$ cat src/rtl/z_window_accumulator_if.sv
// Control and result bus of the Z window accumulator: window start/abort
// towards the block, registered count with valid/ready handshake back out.
interface z_window_accumulator_if #(
    parameter int CNT_W = 8,
    parameter int WIN_W = 8
);
    logic             START;
    logic             ABORT;
    logic [WIN_W-1:0] WIN_LEN;
    logic             OUT_READY;
    logic [CNT_W-1:0] CNT_OUT;
    logic             CNT_VALID;
    logic             OVF;
    logic             BUSY;

    modport master (
        output START, ABORT, WIN_LEN, OUT_READY,
        input  CNT_OUT, CNT_VALID, OVF, BUSY
    );

    modport slave (
        input  START, ABORT, WIN_LEN, OUT_READY,
        output CNT_OUT, CNT_VALID, OVF, BUSY
    );
endinterface

$ cat src/rtl/z_window_accumulator.sv
// Counts Z pulses over a programmable number of P_0-enabled cycles and
// offers the saturating count downstream through a valid/ready handshake.
module z_window_accumulator #(
    parameter int CNT_W = 8,
    parameter int WIN_W = 8
) (
    input  logic                  CK,
    input  logic                  RST,
    input  logic                  Z,
    input  logic                  P_0,
    z_window_accumulator_if.slave bus
);

    typedef enum logic [1:0] {
        S_IDLE = 2'd0,
        S_RUN  = 2'd1,
        S_HOLD = 2'd2
    } state_t;

    localparam logic [CNT_W-1:0] ACC_MAX = '1;

    state_t           r_state;
    logic [CNT_W-1:0] r_acc;
    logic [WIN_W-1:0] r_win;
    logic [CNT_W-1:0] r_cnt_out;
    logic             r_valid;
    logic             r_ovf;
    logic             r_busy;

    state_t           w_state_nxt;
    logic [CNT_W-1:0] w_acc_nxt;
    logic [WIN_W-1:0] w_win_nxt;
    logic [CNT_W-1:0] w_cnt_out_nxt;
    logic             w_ovf_nxt;
    logic             w_start_ok;
    logic             w_sat_hit;
    logic [CNT_W-1:0] w_acc_inc;

    always_comb begin
        // NOTE: every signal gets its hold value first so no path through the case infers a latch.
        w_state_nxt   = r_state;
        w_acc_nxt     = r_acc;
        w_win_nxt     = r_win;
        w_cnt_out_nxt = r_cnt_out;
        w_ovf_nxt     = r_ovf;

        w_start_ok = bus.START && (bus.WIN_LEN != '0);
        w_sat_hit  = Z && (r_acc == ACC_MAX);
        w_acc_inc  = (Z && !w_sat_hit) ? r_acc + CNT_W'(1) : r_acc;

        case (r_state)
            S_IDLE: begin
                if (w_start_ok) begin
                    w_state_nxt = S_RUN;
                    w_win_nxt   = bus.WIN_LEN;
                    w_acc_nxt   = '0;
                    w_ovf_nxt   = 1'b0;
                end
            end
            S_RUN: begin
                if (bus.ABORT) begin
                    w_state_nxt = S_IDLE;
                end else if (P_0) begin
                    w_acc_nxt = w_acc_inc;
                    w_ovf_nxt = r_ovf | w_sat_hit;
                    w_win_nxt = r_win - WIN_W'(1);
                    // The last enabled edge's Z is part of the published count.
                    if (r_win == WIN_W'(1)) begin
                        w_cnt_out_nxt = w_acc_inc;
                        w_state_nxt   = S_HOLD;
                    end
                end
            end
            S_HOLD: begin
                if (bus.OUT_READY) begin
                    if (w_start_ok) begin
                        w_state_nxt = S_RUN;
                        w_win_nxt   = bus.WIN_LEN;
                        w_acc_nxt   = '0;
                        w_ovf_nxt   = 1'b0;
                    end else begin
                        w_state_nxt = S_IDLE;
                    end
                end
            end
            default: w_state_nxt = S_IDLE;
        endcase
    end

    always_ff @(posedge CK or posedge RST) begin
        if (RST) begin
            r_state   <= S_IDLE;
            r_acc     <= '0;
            r_win     <= '0;
            r_cnt_out <= '0;
            r_valid   <= 1'b0;
            r_ovf     <= 1'b0;
            r_busy    <= 1'b0;
        end else begin
            // NOTE: non-blocking so every register samples the pre-edge values of the others.
            r_state   <= w_state_nxt;
            r_acc     <= w_acc_nxt;
            r_win     <= w_win_nxt;
            r_cnt_out <= w_cnt_out_nxt;
            r_ovf     <= w_ovf_nxt;
            r_busy    <= (w_state_nxt == S_RUN);
            r_valid   <= (w_state_nxt == S_HOLD);
        end
    end

    assign bus.CNT_OUT   = r_cnt_out;
    assign bus.CNT_VALID = r_valid;
    assign bus.OVF       = r_ovf;
    assign bus.BUSY      = r_busy;

endmodule

$ cat src/flat_wrapper.sv
// flat-port wrapper written by rule: the top's interface ports become plain ports
module z_window_accumulator_flat 
#(
    parameter int CNT_W = 8,
    parameter int WIN_W = 8
)
  (CK, RST, Z, P_0, bus_START, bus_ABORT, bus_WIN_LEN, bus_OUT_READY, bus_CNT_OUT, bus_CNT_VALID, bus_OVF, bus_BUSY);
  z_window_accumulator_if #(.CNT_W(CNT_W), .WIN_W(WIN_W)) bus_i ();
  input  logic CK;
  input  logic RST;
  input  logic Z;
  input  logic P_0;
  input wire logic [$bits(bus_i.START)-1:0] bus_START;
  input wire logic [$bits(bus_i.ABORT)-1:0] bus_ABORT;
  input wire logic [$bits(bus_i.WIN_LEN)-1:0] bus_WIN_LEN;
  input wire logic [$bits(bus_i.OUT_READY)-1:0] bus_OUT_READY;
  output wire logic [$bits(bus_i.CNT_OUT)-1:0] bus_CNT_OUT;
  output wire logic [$bits(bus_i.CNT_VALID)-1:0] bus_CNT_VALID;
  output wire logic [$bits(bus_i.OVF)-1:0] bus_OVF;
  output wire logic [$bits(bus_i.BUSY)-1:0] bus_BUSY;
  assign bus_i.START = bus_START;
  assign bus_i.ABORT = bus_ABORT;
  assign bus_i.WIN_LEN = bus_WIN_LEN;
  assign bus_i.OUT_READY = bus_OUT_READY;
  assign bus_CNT_OUT = bus_i.CNT_OUT;
  assign bus_CNT_VALID = bus_i.CNT_VALID;
  assign bus_OVF = bus_i.OVF;
  assign bus_BUSY = bus_i.BUSY;
  z_window_accumulator #(.CNT_W(CNT_W), .WIN_W(WIN_W)) u_core (.CK(CK), .RST(RST), .Z(Z), .P_0(P_0), .bus(bus_i));
endmodule
$ cat config.mk
export PLATFORM = asap7
export DESIGN_NAME = z_window_accumulator_flat
export DESIGN_NICKNAME = d
export VERILOG_FILES = /design/src/rtl/z_window_accumulator_if.sv /design/src/rtl/z_window_accumulator.sv /design/src/flat_wrapper.sv
export SDC_FILE = /design/constraint.sdc
export NUM_CORES = 1
export LEC_CHECK = 0
export BUFFER_PORTS_ARGS = -buffer_cell BUFx2_ASAP7_75t_R
export CAP_MARGIN = 20
export CELL_PAD_IN_SITES_DETAIL_PLACEMENT = 1
export CELL_PAD_IN_SITES_GLOBAL_PLACEMENT = 1
export CORE_MARGIN = 1
export CORE_UTILIZATION = 40
export CORNER = WC
export DETAILED_ROUTE_END_ITERATION = 7
export PLACE_DENSITY_LB_ADDON = 0.1
export SLEW_MARGIN = 0
export SYNTH_ARGS = -nofsm -noshare
export SYNTH_HDL_FRONTEND = slang
export SYNTH_SLANG_ARGS = --single-unit
export TNS_END_PERCENT = 5
$ cat constraint.sdc
# times in ps, capacitances in fF
create_clock -name CK -period 500 [get_ports CK]
set_input_delay 50 -clock CK [delete_from_list [all_inputs] [get_ports CK]]
set_output_delay 50 -clock CK [all_outputs]
set_load 1 [all_outputs]
==> metrics.cfg, run 1 <==
[die]
start_util=0.406
dieArea_um2=93.0
rows=28
core-area_um2=57.6
die_w_um=9.64
die_h_um=9.64
num_io_pins=26

[timing]
relSlewSlack=0.507
clock_skew_ps=9.54
fin_tns_setup_ps=0
whs_ps=-1.52
max_freq_ghz=2.45
period_minus_slack_ps=409
drv_slew=0
rsz0062_at_grt=false
finalSetupViolCount=0
finalHoldViolations=1
tightest_slew_ps=158
period_share=0.817

[clock_tree]
cts_buffers=3
cts-root-buf=BUFx2
cts_max_path_buffers=2
cts-htree-levels=1
cts_setup_buffers=0
cts_tree=built
cts.sinks=27
clk_latency_ps=76
clk_pin_slew_ps=72

[status]
status=complete, but fails checks
violations=negative hold slack

[placed_design]
place_congestion=0.538
numPortBuffers=25
hpwlAfterDp_um=396
post-place-cells=275

[setup_path]
startpoint=u_core.r_state[1]$_DFF_PP0_
crit_type=flip-flop to flip-flop
r2r-start=u_core.r_state[1]$_DFF_PP0_
startpoint_type=flip-flop
crit_fanout=7
worst_setup_path_end_kind=flip-flop
arrival_ps=458
required_ps=549

[power_and_ir_drop]
max-vdd-ir-drop_mv=0.961
p_total_mw=0.131
power.density_nw_per_um2=4690
p_leak_nw=267

[synth]
synth_seq_cells=27
syn_inst=173
synthTopCellsByArea=DFFASRHQNx1 (44%), AO21x1 (8.6%), INVx1 (4.9%)
netlist_area_um2=23.4
synth_top_area_share=0.438
avgSynthCellArea_um2=0.135
synth_cell_types=31
yosysSeqAreaShare=0.438
synth_top_area_cell=DFFASRHQNx1
ys_warn_count=1

[routing]
drt-pass1-iter-count=2
wl_m2_um=191
dr_total_vias=1818
m4WireLength_um=34
routed_via_density=6.40
final_antenna_net_count=0
drt_first_iter_violations=30
dr_wl_m3_um=262
avgRoutedWirePerCell_um=1.77
drc=0
wl_um=504

[cells_and_area]
layout-drive-gt1-share=0.272
fin_cells=284
final_cell_mix=BUFx2 (36), DFFASRHQNx1 (27), TIEHIx1 (27), INVx1 (26), AO21x1 (23)
layout.nets=244
n_fill_cell=424
area_delta_synth_final_pct=20.0
final_common_cell=BUFx2
antennaDiodeCount=0

[grt]
grt_usage=0.0721
grt_pass1_vias=1780
overflow=0
grt_max_degree=17
grt_pass1_wl_um=837

[job]
maxCapViolations=0

[hold_path]
hold_path.class=input pin to async pin

## final timing paths
kind | cells past startpoint | slack (ps) | end
setup / recovery | 4 | 91 | u_core.r_win[2]$_DFFE_PP0P_
hold / removal | 2 | -2 | u_core.bus.CNT_OUT[5]$_DFFE_PP0P_
setup reg to reg | 4 | 91 | u_core.r_win[2]$_DFFE_PP0P_
hold reg to reg | 1 | 81 | u_core.bus.CNT_OUT[7]$_DFFE_PP0P_
max in group asynchronous | 3 | 355 | u_core.r_win[1]$_DFFE_PP0P_
min in group CK | 2 | 3 | u_core.r_win[3]$_DFFE_PP0P_
## metal layers
metal | GRT usage | vias up | share of wire
M1 | - | 687 | -
M2 | 0.154 | 1026 | 0.38
M3 | 0.156 | 91 | 0.52
M4 | 0.0168 | 14 | 0.067
M5 | 0.0208 | 0 | 0.030
M6 | 0 | 0 | 0
M7 | 0 | - | 0
## cells by family (layout without fill, tap and decap cells)
logic type,Yosys count,count (layout),share of synthesized area
buffers and inverters,34,63,0.0823
XOR/XNOR,1,1,0.00686
AO/OA/AOI/OAI,54,54,0.248
flip-flops,27,27,0.438
other,1,27,0.00187
AND/OR/NAND/NOR,56,56,0.223
## power by group
part	internal, mW	switching, mW	total (mW)	leakage, nW
clock	0.00638	0.0146	0.0210	3.77
combinational	0.0242	0.0258	0.0502	207
sequential	0.0509	0.00938	0.0603	56.4
## Yosys cell counts
library cell	number
DFFASRHQNx1	27
INVx1	26
AO21x1	23
AND3x1	10
AOI21x1	8
NAND2x1	8
OR3x1	7
AND2x2	6
NOR2x1	6
OA211x2	6
OR2x2	5
OR4x1	5
AND4x1	4
AO221x1	4
BUFx3	4
OA21x2	4
OAI21x1	3
AND4x2	2
AO32x1	2
OAI22x1	2
AND5x1	1
AO22x1	1
AOI22x1	1
BUFx4f	1
BUFx5	1
BUFx6f	1
INVx2	1
NAND3x1	1
OR4x2	1
TIEHIx1	1
XNOR2x2	1
## worst max-delay path, stage by stage (launching register included)
cell and delay, ps:
DFFASRHQNx1 137, INVx1 33, OR4x1 57, AND3x1 92, AO221x1 61
## flip-flops by register name, indices dropped and copies added (netlist names)
register and count:
u_core.r_acc 8, u_core.r_state 1, u_core.bus.CNT_OUT 8, u_core.r_win 8, u_core.bus.BUSY 1, u_core.bus.OVF 1
## timing repair
| action | 4_1_cts | 5_1_grt |
|---|---|---|
| resized for setup | 0 | 0 |
| hold endpoints to repair | 3 | 2 |
| hold buffers | 3 | 2 |
| endpoints found under the setup margin | 0 | 0 |
## area by class of cell
class	count	area (um2)	share of cell area
Timing Repair Buffer	32	2.33	0.0832
Clock buffer	4	0.292	0.0104
Inverter	27	1.20	0.0426
Sequential cell	27	10.2	0.365
Tie cell	27	1.18	0.0421
Multi-Input combinational cell	111	11.2	0.398
Tap cell	56	1.63	0.0582
## stage by stage
step / setup WS (ps) / area (um2) / utilization
finish: 91.3 / 28.0 / 0.487
detailed placement: 106 / 27.4 / 0.476
global placement: 108 / 27.4 / 0.476
CTS: 95.4 / 27.9 / 0.485
global route: 85.5 / 28.0 / 0.487
floorplan: 98.1 / 24.5 / -
No activity file was read; power rests on OpenSTA's default activity.
==> inputs of run 2 (changes only) <==
ABC_AREA = 1   (was unset)
clock period = 330 ps   (was 500 ps; I/O delays follow)
==> run 2 against run 1 <==
Sequential cell count did not move. Fmax rose by 12%. Hold slack improved by 6.7 ps. The flow finishes with violations (negative setup slack). Via count rose by 14%.
==> metrics.cfg, run 2 <==
[synth]
synth_cell_types=26  ; -16%
synthTopCellsByCount=OAI21x1 (33), INVx1 (31), DFFASRHQNx1 (27), NAND2x1 (27), NOR2x1 (21)
yosysSeqAreaShare=0.374  ; -0.0643
async_flop_share=1.00  ; unchanged
synthTopCellsByArea=DFFASRHQNx1 (37%), OAI21x1 (14%), NAND2x1 (8.6%)
ys_warn_count=1  ; unchanged
post-synth-top-count-cell=OAI21x1
synth_seq_cells=27  ; unchanged
avgSynthCellArea_um2=0.134  ; -0.60%
synth-main-ff-cell=DFFASRHQNx1
netlist_area_um2=27.4  ; +17%
synth_top_area_cell=DFFASRHQNx1
syn_inst=204  ; +18%
synth_top_area_share=0.374  ; -0.0643

[setup_path]
required_ps=388  ; -161 ps
reg2regPathDepth=7  ; +3
crit_fanout=6  ; -1
worst_setup_path_end_kind=flip-flop
startpoint_type=flip-flop
arrival_ps=422  ; -36 ps
crit_type=flip-flop to flip-flop

[timing]
drv_slew=0  ; unchanged
setup_slack_ps=-33.5  ; -125 ps
max_freq_ghz=2.75  ; +12%
finalHoldViolations=0  ; -1
clock_skew_ps=9.56  ; +0.0181 ps
whs_ps=5.20  ; +6.72 ps
tightest_slew_ps=189  ; +31.6 ps
period_share=1.10  ; +0.284
period_minus_slack_ps=363  ; -45.3 ps
rsz0062_at_grt=true
finalSetupViolCount=28  ; +28
relSlewSlack=0.408  ; -0.0989

[cells_and_area]
final_cell_area_um2=37.4  ; +33%
layout.nets=336  ; +38%
final_cell_mix=BUFx2 (82), OAI21x1 (33), INVx1 (30), DFFASRHQNx1 (27), TIEHIx1 (27)
layout-drive-gt1-share=0.400  ; +0.128
n_fill_cell=523  ; +23%
final_common_cell=BUFx2
area_delta_synth_final_pct=36.5
antennaDiodeCount=0  ; unchanged

[grt]
grt_usage=0.0696  ; -0.00248
grt_pass1_vias=2154  ; +21%
overflow=0  ; unchanged
grt_max_degree=28  ; +11
grt_pass1_wl_um=962  ; +15%

[routing]
drt-pass1-iter-count=2  ; unchanged
final_antenna_net_count=0  ; unchanged
dr_wl_m3_um=283  ; +8.0%
routed_via_density=5.46  ; -15%
m4WireLength_um=31  ; -8.8%
drt_first_iter_violations=41  ; +37%
wl_m2_um=238  ; +25%
avgRoutedWirePerCell_um=1.51  ; -15%
drc=0  ; unchanged
wl_um=572  ; +13%
dr_total_vias=2074  ; +14%

[die]
num_io_pins=26  ; unchanged
die_w_um=10.3  ; +6.6%
core-area_um2=66.5  ; +16%
dieArea_um2=106  ; +14%
rows=30  ; +7.1%
start_util=0.412  ; +0.00603
die_h_um=10.3  ; +6.6%

[clock_tree]
cts-htree-levels=1  ; unchanged
cts-root-buf=BUFx2
clk_latency_ps=83  ; +7 ps
cts_tree=built
cts_buffers=3  ; unchanged
clk_pin_slew_ps=87  ; +15 ps
cts_max_path_buffers=2  ; unchanged
cts.sinks=27  ; unchanged

[placed_design]
numPortBuffers=25  ; unchanged
place_congestion=0.544  ; +1.2%
post_dp_cell_area_um2=35.6  ; +30%
pre_cts_ws_ps=-34.7  ; -141 ps
hpwlAfterDp_um=448  ; +13%

[status]
violations=negative setup slack
status=complete, but fails checks

[power_and_ir_drop]
p_leak_nw=400  ; +50%
power.density_nw_per_um2=9210  ; +96%
max-vdd-ir-drop_mv=2.95  ; +210%

[job]
maxCapViolations=0  ; unchanged

[hold_path]
hold_path.class=input pin to async pin

[run 2: final timing paths]
path / start / to / slack, ps
max: u_core.r_state[1]$_DFF_PP0_ / u_core.r_win[5]$_DFFE_PP0P_ / -33
min: RST / u_core.r_acc[1]$_DFFE_PP0P_ / 5
max reg2reg: u_core.r_state[1]$_DFF_PP0_ / u_core.r_win[5]$_DFFE_PP0P_ / -33
min reg2reg: u_core.bus.OVF$_DFFE_PP0P_ / u_core.bus.OVF$_DFFE_PP0P_ / 82
max in group asynchronous: RST / u_core.bus.BUSY$_DFF_PP0_ / 275
min in group CK: Z / u_core.bus.CNT_OUT[6]$_DFFE_PP0P_ / 7
[run 2: critical path: stages (launching register included)]
cell,delay [ps]
DFFASRHQNx1,126
INVx5,21
BUFx4f,31
AND3x2,30
AOI21x1,43
BUFx6f,48
NAND2x1,18
NAND2x1,20
[run 2: final cells by class]
| type | instances | area (um2) | share of cell area |
|---|---|---|---|
| Clock buffer | 3 | 0.219 | 0.00585 |
| Sequential cell | 27 | 10.2 | 0.274 |
| Tie cell | 27 | 1.18 | 0.0316 |
| Clock inverter | 1 | 0.117 | 0.00312 |
| Multi-Input combinational cell | 140 | 15.4 | 0.413 |
| Tap cell | 60 | 1.75 | 0.0468 |
| Timing Repair Buffer | 89 | 6.90 | 0.184 |
| Inverter | 33 | 1.56 | 0.0417 |
[run 2: cells by family after synthesis]
kind of cell	synth area share
AND/OR/NAND/NOR	0.259
AO/OA/AOI/OAI	0.246
buffers and inverters	0.0782
flip-flops	0.374
XOR/XNOR	0.0410
other	0.00160
[run 2: layer usage]
layer / GRT usage / part of all wire
M4: 0.0153 / 0.054
M3: 0.144 / 0.49
M7: 0 / 0
M5: 0.0199 / 0.031
M6: 0 / 0
M2: 0.157 / 0.42
[run 2: power breakdown]
part           internal [mW]  switching [mW]  leakage [nW]
clock network        0.00953          0.0277          4.95
registers             0.0799          0.0103          54.9
logic                  0.102           0.115           340
[run 2: repair_timing]
item | 4_1_cts | 5_1_grt
pin swaps | 10 | 6
setup endpoints to repair | 29 | 29
hold buffers | 8 | 1
endpoints found under the hold margin | 7 | 1
cloned | 2 | 0
setup buffers | 2 | 0
resized for setup | 11 | 4
[run 2: stage by stage]
stage / TNS (ps) / total power [mW] / std cells / utilization
global route: -900 / 0.361 / 380 / 0.562
detailed placement: -602 / 0.297 / 363 / 0.535
floorplan: -1297 / 0.242 / 230 / -
finish: -616 / 0.344 / 380 / 0.562
CTS: -690 / 0.345 / 379 / 0.559
global placement: -493 / 0.295 / 363 / 0.535
==> inputs of run 3 (changes only) <==
==> constraint.sdc (replaced) <==
# times in ps, capacitances in fF
create_clock -name CK -period 330 [get_ports CK]
set_input_delay 16.5 -clock CK [delete_from_list [all_inputs] [get_ports CK]]
set_output_delay 16.5 -clock CK [all_outputs]
set_load 0.5 [all_outputs]
==> run 3 against run 2 <==
The flow still finishes with violations (negative setup slack). Clock-buffer cell count is the same. Global-route usage grew 0.33 points. Register-to-register slack lost 2 ps. Sequential share of layout area shrank 0.13 points. First-iteration DRC count shrank 32%. Setup slack lost 2.1 ps. Final area grew 0.47%. Non-clock buffer count grew 3. Routed wire length grew 3.1%. Hold slack lost 3.3 ps. Critical endpoint is now u_core.r_win[6]$_DFFE_PP0P_.
==> metrics.cfg, run 3 (synthesized netlist as in run 2, its figures left out) <==
[timing]
rsz0062_at_grt=true
fin_tns_setup_ps=-654  ; -38.5 ps
drv_slew=0  ; unchanged
period_share=1.11  ; +0.00633
tightest_slew_ps=95.5  ; -94.0 ps
period_minus_slack_ps=366  ; +2.09 ps
finalSetupViolCount=27  ; -3.6%
relSlewSlack=0.702  ; +0.294
clock_skew_ps=9.23  ; -0.327 ps
max_freq_ghz=2.74  ; -0.57%
finalHoldViolations=0  ; unchanged
setup_slack_ps=-35.5  ; -2.09 ps

[routing]
wl_um=590  ; +3.1%
dr_total_vias=2124  ; +2.4%
final_antenna_net_count=0  ; unchanged
drt_first_iter_violations=28  ; -32%
wl_m2_um=253  ; +6.3%
drt-pass1-iter-count=3  ; +1
routed_via_density=5.55  ; +1.6%
dr_wl_m3_um=287  ; +1.4%
avgRoutedWirePerCell_um=1.54  ; +2.3%
m4WireLength_um=25  ; -19%
drc=0  ; unchanged

[setup_path]
crit_chain=INVx5 -> NOR2x2 -> BUFx6f -> NAND3x2 -> AOI21x1 -> BUFx6f -> NOR2x2 -> AOI21x1
startpoint_type=flip-flop
critPathBufInv=3  ; unchanged
worst_path_largest_cell_delay_ps=125  ; about the same
crit_fanout=8  ; +2
reg2regPathDepth=8  ; +1
cp_slowest_cell=DFFASRHQNx1
critPathTopFamily=flip-flops
arrival_ps=424  ; +2 ps
crit_cells=8  ; +1
worst_setup_path_end_kind=flip-flop
crit_type=flip-flop to flip-flop
required_ps=388  ; about the same

[placed_design]
place_congestion=0.526  ; -3.3%
hpwlAfterDp_um=452  ; +0.89%
numPortBuffers=25  ; unchanged

[power_and_ir_drop]
p_int_mw=0.190  ; -0.34%
p_comb_frac=0.631  ; about the same
power_frac_clock=0.106  ; -0.002
p_leak_nw=401  ; +0.30%
power.density_nw_per_um2=9080  ; -1.4%
switching_power_mw=0.150  ; -1.6%
max-vdd-ir-drop_mv=2.40  ; -19%
power_switching_share=0.441  ; -0.00324
seqPwrFrac=0.263  ; about the same

[grt]
grt_max_degree=21  ; -25%
grt_pass1_wl_um=1010  ; +5.0%
overflow=0  ; unchanged
grt_usage=0.0729  ; +0.00335
grt_pass1_vias=2234  ; +3.7%

[cells_and_area]
layout.nets=339  ; +0.89%
area_delta_synth_final_pct=37.1
layout-drive-gt1-share=0.399  ; -0.000619
final_common_cell=BUFx2
antennaDiodeCount=0  ; unchanged
final_cell_mix=BUFx2 (84), OAI21x1 (33), INVx1 (30), DFFASRHQNx1 (27), TIEHIx1 (27)
n_fill_cell=530  ; +1.3%
final_util=0.565  ; +0.00263

[clock_tree]
clk_pin_slew_ps=82  ; -5 ps
cts_buffers=3  ; unchanged
clk_latency_ps=82  ; -2 ps
cts-htree-levels=1  ; unchanged
cts_max_path_buffers=2  ; unchanged
cts.sinks=27  ; unchanged
cts_tree=built
cts-root-buf=BUFx2

[die]
num_io_pins=26  ; unchanged
die_h_um=10.3  ; unchanged
dieArea_um2=106  ; unchanged
die_w_um=10.3  ; unchanged
core-area_um2=66.5  ; unchanged
rows=30  ; unchanged
start_util=0.412  ; unchanged

[status]
violations=negative setup slack
status=complete, but fails checks

[job]
maxCapViolations=0  ; unchanged

[hold_path]
hold_path.class=input pin to flip-flop
hold_depth=5

-- run 3: cell types whose count changed in the layout (fill, tap and decap cells not counted) --
| cell | delta |
|---|---|
| BUFx2 | +2 |
| BUFx4f | -1 |
| BUFx6f | +2 |
| INVx2 | +2 |
| INVx3 | -2 |
| NAND2x1 | +2 |
| NAND2x2 | -2 |
-- run 3: what timing repair did --
item | 4_1_cts | 5_1_grt
gates cloned | 2 | 0
hold endpoints to repair | 21 | 0
setup buffers | 3 | 0
hold buffers | 14 | 0
pin swaps | 13 | 1
endpoints found under the setup margin | 27 | 28
gates resized for setup | 11 | 0
-- run 3: layer usage --
layer | track usage | part of all wire | vias to the layer above
M1 | - | - | 858
M2 | 0.170 | 0.43 | 1182
M3 | 0.146 | 0.49 | 61
M4 | 0.0142 | 0.042 | 23
M5 | 0.0241 | 0.037 | 0
M6 | 0 | 0 | 0
M7 | 0 | 0 | -
-- run 3: stage by stage --
stage | hold slack [ps] | cells | instance area, um2 | setup WS, ps | total power, mW
detailed placement | 50.0 | 360 | 35.5 | -32.5 | 0.296
floorplan | 36.5 | 230 | 28.6 | -64.7 | 0.241
global placement | 52.4 | 360 | 35.5 | -26.8 | 0.295
CTS | 0.234 | 383 | 37.6 | -35.0 | 0.343
finish | 1.89 | 383 | 37.6 | -35.5 | 0.341
global route | 1.31 | 383 | 37.6 | -47.0 | 0.357
-- run 3: path summary, 6_finish.rpt --
check / startpoint / endpoint / slack (ps)
hold / removal: bus_WIN_LEN[1] / u_core.r_win[1]$_DFFE_PP0P_ / 2
setup reg to reg: u_core.r_state[1]$_DFF_PP0_ / u_core.r_win[6]$_DFFE_PP0P_ / -36
hold reg to reg: u_core.bus.OVF$_DFFE_PP0P_ / u_core.bus.OVF$_DFFE_PP0P_ / 81
setup / recovery: u_core.r_state[1]$_DFF_PP0_ / u_core.r_win[6]$_DFFE_PP0P_ / -36
min in group asynchronous: RST / u_core.r_win[0]$_DFFE_PP0P_ / 9
max in group asynchronous: RST / u_core.bus.OVF$_DFFE_PP0P_ / 269
-- run 3: power by group through the flow --
stage	combinational, mW	sequential, mW	clock [mW]
CTS	0.216	0.0903	0.0373
finish	0.215	0.0898	0.0362
global placement	0.203	0.0916	0
detailed placement	0.204	0.0920	0
floorplan	0.141	0.100	0
global route	0.227	0.0912	0.0390
-- run 3: area by class of cell --
class / count / area (um2) / share of cell area
clock inverter: 1 / 0.117 / 0.00311
sequential: 27 / 10.2 / 0.273
multi-input combinational: 140 / 15.3 / 0.408
tie: 27 / 1.18 / 0.0314
clock buffer: 3 / 0.219 / 0.00582
tap: 60 / 1.75 / 0.0466
timing repair buffer: 92 / 7.22 / 0.192
inverter: 33 / 1.53 / 0.0408
-- run 3: tightest hold or removal path, cell delays in order --
cell	delay, ps
BUFx2	23
BUFx2	29
NAND2x1	17
OA21x2	26
AOI21x1	12
